**config.mk**
```make
export PLATFORM = asap7
export DESIGN_NAME = irq_ctrl
export DESIGN_NICKNAME = d
export VERILOG_FILES = /design/src/rtl/irq_pkg.sv /design/src/rtl/irq_sync.sv /design/src/rtl/irq_ctrl.sv
export SDC_FILE = /design/constraint.sdc
export NUM_CORES = 1
export LEC_CHECK = 0
export ABC_AREA = 1
export BUFFER_PORTS_ARGS = -buffer_cell BUFx2_ASAP7_75t_R
export CAP_MARGIN = 25
export CORE_ASPECT_RATIO = 0.5
export CORE_MARGIN = 3
export CORE_UTILIZATION = 55
export CORNER = WC
export CTS_CLUSTER_SIZE = 8
export DETAILED_ROUTE_END_ITERATION = 7
export PLACE_DENSITY_LB_ADDON = 0.2
export SLEW_MARGIN = 20
export SYNTH_ARGS = -nofsm -noshare
export SYNTH_HDL_FRONTEND = slang
export SYNTH_HIERARCHICAL = 1
export SYNTH_MINIMUM_KEEP_SIZE = 0
export SYNTH_SLANG_ARGS = --single-unit
```
**constraint.sdc**
```tcl
# times in ps, capacitances in fF
create_clock -name clk -period 370 [get_ports clk]
set_input_delay 18.5 -clock clk [delete_from_list [all_inputs] [get_ports clk]]
set_output_delay 18.5 -clock clk [all_outputs]
set_load 1 [all_outputs]
```
**src/rtl/irq_pkg.sv**
```systemverilog
// Shared types and default sizing for the external interrupt controller.
package irq_pkg;

    localparam int NIRQ_DEF        = 4;
    localparam int SYNC_STAGES_DEF = 2;

    typedef enum logic [1:0] {
        ST_IDLE    = 2'd0,
        ST_REQ     = 2'd1,
        ST_SERVICE = 2'd2
    } state_t;

endpackage

```
**src/rtl/irq_sync.sv**
```systemverilog
// One interrupt line: multi-flop synchronizer followed by a rising-edge detector.
module irq_sync
    import irq_pkg::*;
#(
    parameter int STAGES = SYNC_STAGES_DEF
) (
    input  logic clk,
    input  logic reset,
    input  logic din,
    output logic rise
);

    logic [STAGES-1:0] sync_q;
    logic              prev_q;
    logic [STAGES:0]   warm_q;

    // NOTE: sequential state uses non-blocking assignments so every flop samples pre-edge values.
    always_ff @(posedge clk) begin
        if (reset) begin
            sync_q <= '0;
            prev_q <= 1'b0;
            warm_q <= '0;
        end else begin
            sync_q <= {sync_q[STAGES-2:0], din};
            prev_q <= sync_q[STAGES-1];
            warm_q <= {warm_q[STAGES-1:0], 1'b1};
        end
    end

    // The first post-reset sample only primes prev, so a line held high through reset stays quiet.
    assign rise = sync_q[STAGES-1] & ~prev_q & warm_q[STAGES];

endmodule

```
**src/rtl/irq_ctrl.sv**
```systemverilog
// Edge-triggered interrupt controller: pending/mask registers, fixed priority
// (line 0 highest) and a non-nesting request/service handshake.
module irq_ctrl
    import irq_pkg::*;
#(
    parameter int NIRQ        = NIRQ_DEF,
    parameter int SYNC_STAGES = SYNC_STAGES_DEF
) (
    input  logic                    clk,
    input  logic                    reset,
    input  logic [NIRQ-1:0]         irq_in,
    input  logic                    mask_we,
    input  logic [NIRQ-1:0]         mask_wdata,
    input  logic                    ExtIAck,
    input  logic                    ERet,
    output logic                    ExtIRQ,
    output logic [$clog2(NIRQ)-1:0] irq_id,
    output logic [NIRQ-1:0]         irq_mask,
    output logic                    irq_lost
);

    localparam int IDW = $clog2(NIRQ);

    state_t          state_q;
    logic [NIRQ-1:0] rise;
    logic [NIRQ-1:0] pending_q;
    logic [NIRQ-1:0] active;
    logic [NIRQ-1:0] clr;
    logic [IDW-1:0]  pick;

    for (genvar i = 0; i < NIRQ; i++) begin : g_sync
        irq_sync #(.STAGES(SYNC_STAGES)) u_sync (
            .clk   (clk),
            .reset (reset),
            .din   (irq_in[i]),
            .rise  (rise[i])
        );
    end

    assign active = pending_q & ~irq_mask;

    // NOTE: every variable written in always_comb gets a default first, so no latch is inferred.
    always_comb begin
        pick = '0;
        for (int i = NIRQ - 1; i >= 0; i--) begin
            if (active[i]) pick = IDW'(i);
        end
    end

    always_comb begin
        clr = '0;
        if (state_q == ST_REQ && ExtIAck) clr[irq_id] = 1'b1;
    end

    always_ff @(posedge clk) begin
        if (reset) begin
            state_q   <= ST_IDLE;
            ExtIRQ    <= 1'b0;
            irq_id    <= '0;
            pending_q <= '0;
            irq_mask  <= '1;
            irq_lost  <= 1'b0;
        end else begin
            // A new edge beats a same-cycle acknowledge clear of that line.
            pending_q <= (pending_q & ~clr) | rise;
            if (|(rise & pending_q & ~clr)) irq_lost <= 1'b1;
            if (mask_we) irq_mask <= mask_wdata;

            case (state_q)
                ST_IDLE: begin
                    if (|active) begin
                        state_q <= ST_REQ;
                        ExtIRQ  <= 1'b1;
                        irq_id  <= pick;
                    end
                end
                ST_REQ: begin
                    if (ExtIAck) begin
                        state_q <= ST_SERVICE;
                        ExtIRQ  <= 1'b0;
                    end
                end
                ST_SERVICE: begin
                    if (ERet) state_q <= ST_IDLE;
                end
                default: begin
                    state_q <= ST_IDLE;
                    ExtIRQ  <= 1'b0;
                end
            endcase
        end
    end

endmodule

```
==> qor.csv, run 1 <==
metric,value,unit
run status,"complete, no violations",
# DRC,0,
HPWL after detailed placement,246.3,um
clock skew after layout,8.026,ps
"Req. time, crit path",433,ps
clk sinks,38,
ys async rst share,0,%
layer carrying the most global-route usage,M2,
compound-gate portion of the synthesized area,16.27,%
"count leader, synth",DFFHQNx1,
Worst-Margin Slew,129.1,ps
"Clk pin slew, worst setup/hold paths",56,ps
unrepaired setup endpoints after global routing,no,
top-area cell type share of the netlist area,51.53,%
Post-CTS Setup Repair Bufs,0,
prevailing post-synth register cell,DFFHQNx1,
worst relative slew slack,59.66,%
Final Slew Violations,0,
setup TNS,0,ps
Initial DRT Pass Iterations,2,
"delay-heaviest family, CP",flip-flops,
# Max-Cap Violations,0,
DRT antenna net count,0,
endpoint class of the critical path,flop,
LEAKAGE,0.3277,uW
# hold bufs at CTS,31,
Rows,15,
Synth area leader,DFFHQNx1,
launching element type of the critical path,flop,
clk buf depth,2,
synthesized area,21.51,um^2
GRT Total Usage,2.667,%
total grt overflow,0,
layout net count,216,
CP max-delay cell,DFFHQNx1,
"Setup violations, final",0,
die area,154.7,um^2
syn_nets,159,
final worst setup slack,51.23,ps
PostCTS Resize Cnt,0,
Area Growth Syn to Fin,24.06,%
vias in the first global route,1227,
Synth top cells by count,"DFFHQNx1 (38), NOR2x1 (21), INVx1 (14)",
M4 Use GR,2.062,%
Tcrit/Tclk final,86.15,%
Synth Instances,146,
fmax,3137,MHz
die height,10.42,um
crit-path max cell delay,133,ps
GPL Wtd Cong,0.5184,
post-synthesis sequential area ratio,51.53,%
syn avg cell area,0.1473,um^2
worst path buffer plus inverter count,1,
share of layout cells above drive strength 1,42.65,%
CTS tree,done,
final hold violation count,0,
Core Region,35.65,um^2
first-pass GRT wire length,539,um
total clock buffers created by CTS,5,
largest net degree at the start of global routing,19,
largest family of logic cells by synthesized area,simple AND/OR/NAND/NOR gates,
M3 usage,4.709,%
largest cells by area after synthesis,"DFFHQNx1 (52%), NOR2x1 (8.5%), AOI21x1 (7.1%), OAI21x1 (4.9%), NAND2x1 (4.1%)",
HP Class,in2reg,
xor/xnor share of the synthesized area,0,%
Peak VDD IR,2.166,mV
via count,1257,
CP cell instances,NAND2x2 -> INVx1 -> OAI21x1 -> AO21x2 -> NOR2x2,
Pwr Density,6173,mW/mm^2
fin crit period,318.8,ps
htree depth,2,
initial DRC count,16,
I/O pins,21,
Crit Path Max Fanout,5,
M2 Use GR,5.703,%
routed vias/inst,5.372,
Clock Latency Late Sink,78,ps
die width,14.84,um
clk root buf,BUFx2,
simple-gate share of the synthesized area,24.54,%
Ys Warns,36,
Crit Path Category,reg2reg,
Buffers on Ports,20,
critical path arrival,382,ps
Starting Density,60.33,%
adder-cell share of the synthesized area,0,%
WL final,324,um
antenna cells,0,
Place WS,55.70,ps
Synth cell types,24,
Seq cells post-synth,38,
DR WL/cell,1.385,um
[cells by family (layout without fill, tap and decap cells)]
logic type,Yosys count,after routing
AND/OR/NAND/NOR,49,49
AO/OA/AOI/OAI,31,31
buffers and inverters,28,86
flip-flops,38,38
[registers in the layout, indices dropped and copies added, names as in the netlist, 2 cells and up]
register	cells
g_sync.u_sync/prev_q	4
irq_mask	4
pending_q	4
g_sync.u_sync/sync_q	8
g_sync.u_sync/warm_q	12
state_q	2
irq_id	2
[path summary, 6_finish.rpt]
check,from,to,slack (ps),cells after the start
max,state_q[1]$_SDFFE_PP0P_,irq_id[0]$_SDFFE_PP0P_,51,5
min,irq_in[1],g_sync[1].u_sync/sync_q[0]$_SDFF_PP0_,13,4
max reg2reg,state_q[1]$_SDFFE_PP0P_,irq_id[0]$_SDFFE_PP0P_,51,5
min reg2reg,g_sync[2].u_sync/warm_q[1]$_SDFF_PP0_,g_sync[2].u_sync/warm_q[2]$_SDFF_PP0_,65,1
[power by group]
group | total [uW] | internal, uW | switching [uW]
registers | 100 | 97.8 | 2.48
clock network | 47.7 | 16.5 | 31.2
logic | 16.6 | 8.63 | 7.71
[worst min-delay path: stages]
cell,delay (ps)
BUFx2,23
BUFx2,26
BUFx2,27
AND2x4,27
[per-layer routing]
layer / part of all wire, % / wire, um / vias to the layer above
M7: 0 / 0 / -
M2: 44 / 143 / 639
M1: - / - / 564
M5: 1.5 / 5 / 2
M4: 11 / 35 / 12
M6: 0 / 0 / 0
M3: 43 / 139 / 40
[cell type report]
class,count,area (um^2)
clock buffer,6,0.4811
clock inverter,2,0.1458
multi-input combinational,80,8.777
inverter,26,1.487
sequential,38,11.08
fill,188,8.967
timing repair buffer,52,3.835
tap,30,0.8748
[through the flow]
| step | utilization (%) | power (uW) | instance area, um^2 | std cells | hold slack [ps] |
|---|---|---|---|---|---|
| final | 74.85 | 164.7 | 26.68 | 234 | 13.03 |
| after detailed placement | 66.75 | 116.8 | 23.79 | 195 | 55.27 |
| after floorplan | - | 111.7 | 21.51 | 146 | 6.626 |
| after global placement | 66.75 | 116.6 | 23.79 | 195 | 55.00 |
| after CTS | 74.85 | 165.6 | 26.68 | 234 | 10.27 |
| after global routing | 74.85 | 169.2 | 26.68 | 234 | 5.187 |
[layout by cell type (no fill, tap or decap)]
cell type and count:
NOR2x1 21, AOI21x1 13, AND2x4 4, NAND3x2 1, INVx3 4, AND2x2 2
INVx2 5, NAND2x2 1, AO21x1 2, NOR2x2 1, INVx4 5, NAND2x1 10
BUFx5 1, AND3x1 1, INVx1 14, NAND3x1 1, OA21x2 5, BUFx2 56
OAI22x1 1, DFFHQNx1 38, NOR3x1 5, OR3x1 2, AO21x2 1, OAI21x1 9
BUFx4f 1
(Power assumes the default switching activity.)
==> run 2: changes to the inputs <==
--- a/config.mk
+++ b/config.mk
@@ -15,9 +15,8 @@
 export CTS_CLUSTER_SIZE = 8
 export DETAILED_ROUTE_END_ITERATION = 7
 export PLACE_DENSITY_LB_ADDON = 0.2
+export RECOVER_POWER = 25
 export SLEW_MARGIN = 20
 export SYNTH_ARGS = -nofsm -noshare
 export SYNTH_HDL_FRONTEND = slang
-export SYNTH_HIERARCHICAL = 1
-export SYNTH_MINIMUM_KEEP_SIZE = 0
 export SYNTH_SLANG_ARGS = --single-unit
==> run 2 against run 1 <==
  * First-iteration DRC count grew 13%
  * Combinational power shrank 9.6%
  * Non-clock buffer count is the same
  * Critical path type unchanged
==> qor.csv, run 2 <==
metric,value,unit
Synth top cells by count,"DFFHQNx1 (29), NOR2x1 (24), INVx1 (13)",
unrepaired setup endpoints after global routing,no,
"Clk pin slew, worst setup/hold paths",46,ps
layout net count,199,
top-area cell type share of the netlist area,47.58,%
Buffers on Ports,20,
Final Slew Violations,0,
HPWL after detailed placement,239.5,um
htree depth,2,
"Req. time, crit path",426,ps
tightest hold margin,17.74,ps
"count leader, synth",DFFHQNx1,
Worst-Margin Slew,129.2,ps
fmax,3282,MHz
vias in the first global route,1195,
DRT antenna net count,0,
Fill cells,163,
syn avg cell area,0.1367,um^2
Starting Density,58.83,%
run status,"complete, no violations",
WL final,338,um
Seq cells post-synth,29,
die area,140.7,um^2
die height,10.02,um
total clock buffers created by CTS,5,
Clock Latency Late Sink,76,ps
Synth area leader,DFFHQNx1,
Synth cell types,19,
critical path arrival,361,ps
setup TNS,0,ps
Peak VDD IR,1.480,mV
# DRC,0,
register area,8.456,um^2
fin crit period,304.7,ps
FF-to-FF Start,pending_q[3]$_SDFF_PP0_,
ys async rst share,0,%
# Max-Cap Violations,0,
final worst setup slack,65.27,ps
die width,14.04,um
Finished Layout Cells,215,
"Setup violations, final",0,
Pwr Density,6704,mW/mm^2
total grt overflow,0,
HP Class,in2reg,
final hold violation count,0,
clk sinks,29,
clk root buf,BUFx2,
initial DRC count,18,
syn_nets,143,
share of layout cells above drive strength 1,41.71,%
CTS tree,done,
Area Growth Syn to Fin,30.27,%
"commonest cells after routing, fill and taps aside","BUFx2 (57), DFFHQNx1 (29), NOR2x1 (24), INVx1 (13), AOI21x1 (11)",
placed cell count,176,
first-pass GRT wire length,542,um
Biggest register,g_sync.u_sync.sync_q,
area of the multi-input gates,8.077,um^2
GPL Wtd Cong,0.5436,
"most common cell after layout, fill and taps aside",BUFx2,
Tcrit/Tclk final,82.36,%
endpoint class of the critical path,flop,
Ys Warns,1,
DR WL/cell,1.572,um
Initial DRT Pass Iterations,2,
launching element type of the critical path,flop,
I/O pins,21,
Synth Instances,130,
worst relative slew slack,59.63,%
LEAKAGE,0.2904,uW
antenna cells,0,
routed vias/inst,5.456,
HP Start,reset,
Setup crit start,pending_q[3]$_SDFF_PP0_,
clock skew after layout,7.055,ps
Rows,14,
Core Region,30.21,um^2
Crit Path Max Fanout,4,
GRT Total Usage,3.151,%
largest net degree at the start of global routing,16,
prevailing post-synth register cell,DFFHQNx1,
clk buf depth,2,
Crit Path Category,reg2reg,
synthesized area,17.77,um^2
post-synthesis sequential area ratio,47.58,%
Largest register FFs,8,
largest cells by area after synthesis,"DFFHQNx1 (48%), NOR2x1 (12%), AOI21x1 (7.2%), OAI21x1 (5.3%), AND2x2 (3.9%)",
Place WS,72.54,ps
via count,1173,
==> run 2: worst max-delay path, cell delays in order (launching register included) <==
cell,delay (ps)
DFFHQNx1,98
INVx2,27
NAND2x1,30
NAND2x1,36
OAI21x1,33
AOI21x1,23
OA21x2,36
==> run 2: final timing paths <==
| path | slack, ps | depth (start not counted) | to |
|---|---|---|---|
| worst max-delay path | 65 | 6 | irq_id[0]$_SDFFE_PP0P_ |
| worst min-delay path | 18 | 3 | ExtIRQ$_SDFFE_PP0P_ |
| worst max register to register | 65 | 6 | irq_id[0]$_SDFFE_PP0P_ |
| worst min register to register | 66 | 1 | g_sync[1].u_sync.sync_q[1]$_SDFF_PP0_ |
==> run 2: cell type report <==
class                   instances  area share (%)
clock inverters                 1          0.3149
clock buffers                   7           3.967
multi-input cells              78           34.89
flip-flops and latches         29           36.52
repair buffers                 52           16.37
well taps                      28           3.526
inverters                      20           4.408
==> run 2: kinds of logic (layout without fill, tap and decap cells) <==
group           after synthesis  after routing  synth area share, %
flops                        29             29                47.58
buf+inv                      23             80                6.973
compound gates               26             26                16.32
simple gates                 52             52                29.12
==> run 2: routing by layer <==
layer | part of all wire (%) | routed length [um] | global-route usage, %
M2 | 37 | 124 | 5.674
M3 | 47 | 160 | 6.021
M4 | 10 | 34 | 2.329
M7 | 0 | 0 | 0
M6 | 0 | 0 | 0
M5 | 5.3 | 18 | 1.460
==> run 2: through the flow <==
stage               instance area, um^2  util (%)  total power, uW
finish                            23.15     76.64            155.2
CTS                               23.15     76.64            155.4
floorplan                         17.77         -            86.81
global placement                  19.90     65.88            90.15
detailed placement                19.90     65.88            90.32
global route                      23.15     76.64            158.7
==> run 2: where the power goes <==
part / internal, uW / switching (uW) / leakage, uW / total (uW)
logic: 7.76 / 7.02 / 0.193 / 15.0
clock network: 36.6 / 26.7 / 0.0176 / 63.3
registers: 74.9 / 1.97 / 0.0799 / 76.9
==> run 2: what timing repair did <==
| item | in CTS | in global routing |
|---|---|---|
| setup buffers | 0 | 0 |
| endpoints found under the hold margin | 17 | 0 |
| gates resized for setup | 0 | 0 |
| hold buffers | 31 | 0 |
==> run 3: changes to the inputs <==
--- a/config.mk
+++ b/config.mk
@@ -10,7 +10,7 @@
 export CAP_MARGIN = 25
 export CORE_ASPECT_RATIO = 0.5
 export CORE_MARGIN = 3
-export CORE_UTILIZATION = 55
+export CORE_UTILIZATION = 50
 export CORNER = WC
 export CTS_CLUSTER_SIZE = 8
 export DETAILED_ROUTE_END_ITERATION = 7
==> constraint.sdc (replaced) <==
# times in ps, capacitances in fF
create_clock -name clk -period 270 [get_ports clk]
set_input_delay 13.5 -clock clk [delete_from_list [all_inputs] [get_ports clk]]
set_output_delay 13.5 -clock clk [all_outputs]
set_load 1 [all_outputs]
==> run 3 against run 2 <==
  * Global-route usage decreased by 0.11 points
  * The run now ends with setup timing unresolved
  * Sequential share of layout area down 2.9 points
  * Largest cell class unchanged
  * Count of clock-buffer cells in the layout unchanged
  * Non-clock buffer count is 21 higher
  * Fmax up 2.7%
  * Critical path depth decreased by 1
  * Core utilization increased by 2.9 points
  * Clock skew about the same
  * Critical path type unchanged
==> qor.csv, run 3 (same netlist as run 2, synthesis figures left out) <==
metric,value,unit
clk sinks,29,
tightest hold margin,2.142,ps
routed vias/inst,5.492,
M4 WL,33,um
WL final,345,um
setup TNS,-163.1,ps
HP Class,in2reg,
Pwr Density,8588,mW/mm^2
"Setup violations, final",10,
antenna cells,0,
Area Growth Syn to Fin,41.51,%
largest net degree at the start of global routing,12,
flop-to-flop setup slack,-27,ps
via count,1296,
Worst-Margin Slew,96.19,ps
routed wl M3,156,um
# Max-Cap Violations,0,
first-pass GRT wire length,559,um
Initial DRT Pass Iterations,2,
Fill cells,158,
layout net count,220,
total clock buffers created by CTS,5,
FF-to-FF Start,state_q[1]$_SDFFE_PP0P_,
register area,8.456,um^2
failing checks,setup timing,
fmax,3369,MHz
clock skew after layout,7.059,ps
total grt overflow,0,
worst relative slew slack,69.94,%
CP cell instances,NAND3x2 -> NOR2x2 -> NOR2x1 -> AO21x1 -> AND2x2,
Total Power,216.0,uW
Peak VDD IR,2.064,mV
# DRC,0,
clk root buf,BUFx2,
share of layout cells above drive strength 1,49.04,%
area of the multi-input gates,8.136,um^2
Tcrit/Tclk final,109.9,%
Clock Latency Late Sink,75,ps
die width,14.43,um
crit-path max cell delay,113,ps
worst path buffer plus inverter count,0,
LEAKAGE,0.3473,uW
"Req. time, crit path",325,ps
launching element type of the critical path,flop,
DR WL/cell,1.462,um
WL M2,142,um
final hold violation count,0,
CP max-delay cell,DFFHQNx1,
I/O pins,21,
final worst setup slack,-26.83,ps
capturing point of the worst reg2reg path,pending_q[0]$_SDFF_PP0_,
DRT antenna net count,0,
GRT Total Usage,3.041,%
Biggest register,g_sync.u_sync.sync_q,
Final Slew Violations,0,
initial DRC count,14,
run status,"complete, but fails checks",
DP Area,21.29,um^2
Buffers on Ports,20,
"commonest cells after routing, fill and taps aside","BUFx2 (68), DFFHQNx1 (29), NOR2x1 (23), INVx1 (11), AOI21x1 (11)",
clk buf depth,2,
cell depth of the worst flop-to-flop path,5,
HP Start,reset,
unrepaired setup endpoints after global routing,yes,
Largest register FFs,8,
die area,147.4,um^2
final core utilization,79.49,%
Starting Density,56.17,%
GPL Wtd Cong,0.5356,
fin crit period,296.8,ps
Rows,14,
vias in the first global route,1244,
die height,10.22,um
CTS tree,done,
Worst path depth,5,
Setup crit start,state_q[1]$_SDFFE_PP0P_,
"Clk pin slew, worst setup/hold paths",49,ps
htree depth,2,
critical path endpoint,pending_q[0]$_SDFF_PP0_,
endpoint class of the critical path,flop,
HPWL after detailed placement,251.7,um
Core Region,31.64,um^2
Crit Path Max Fanout,5,
final non-filler cell area,25.15,um^2
Crit Path Category,reg2reg,
critical path arrival,352,ps
"most common cell after layout, fill and taps aside",BUFx2,
"delay-heaviest family, CP",simple AND/OR/NAND/NOR gates,
run 3: through the flow:
step | instances | worst slack [ps]
6_report | 236 | -26.83
5_1_grt | 236 | -35.75
4_1_cts | 233 | -20.43
3_5_place_dp | 195 | -16.99
3_3_place_gp | 195 | -12.12
2_1_floorplan | 130 | -14.28
run 3: routing by layer:
layer	share of wire, %	vias up	track usage [%]
M1	-	557	-
M2	41	677	6.060
M3	45	48	5.666
M4	9.6	14	2.189
M5	3.8	0	0.9333
M6	0	0	0
M7	0	-	0
run 3: worst register-to-register path, stage delays in order (launching register included):
cell and delay (ps):
DFFHQNx1 113, NAND3x2 58, NOR2x2 33, NOR2x1 19
AO21x1 25, AND2x2 29
run 3: what timing repair did:
action,CTS,global route
pin swaps,1,4
cloned,0,0
setup buffers,1,3
hold buffers,29,0
endpoints found under the hold margin,12,0
gates resized for setup,13,6
endpoints found under the setup margin,11,13
run 3: worst min path at each step:
| stage | end | slack [ps] | cells past startpoint |
|---|---|---|---|
| after global placement | g_sync[1].u_sync.sync_q[0]$_SDFF_PP0_ | 50 | 2 |
| final | ExtIRQ$_SDFFE_PP0P_ | 2 | 3 |
| after global routing | state_q[0]$_SDFFE_PP0P_ | 1 | 3 |
| after CTS | state_q[0]$_SDFFE_PP0P_ | 0.6 | 3 |
| after detailed placement | g_sync[3].u_sync.sync_q[0]$_SDFF_PP0_ | 51 | 2 |
| after floorplan | g_sync[1].u_sync.warm_q[0]$_DFF_P_ | 19 | 1 |
run 3: area by class of cell:
| type | count | area share (%) |
|---|---|---|
| clock buffer | 7 | 3.652 |
| clock inverter | 1 | 0.2899 |
| timing repair buffer | 73 | 22.67 |
| sequential | 29 | 33.62 |
| inverter | 20 | 4.174 |
| multi-input combinational | 78 | 32.35 |
| tap | 28 | 3.246 |
run 3: report_power, final:
group	total (uW)	internal (uW)	switching (uW)
Sequential	105	103	2.19
Combinational	23.7	12.9	10.6
Clock	87.5	50.3	37.2
Total	216	166	50.0
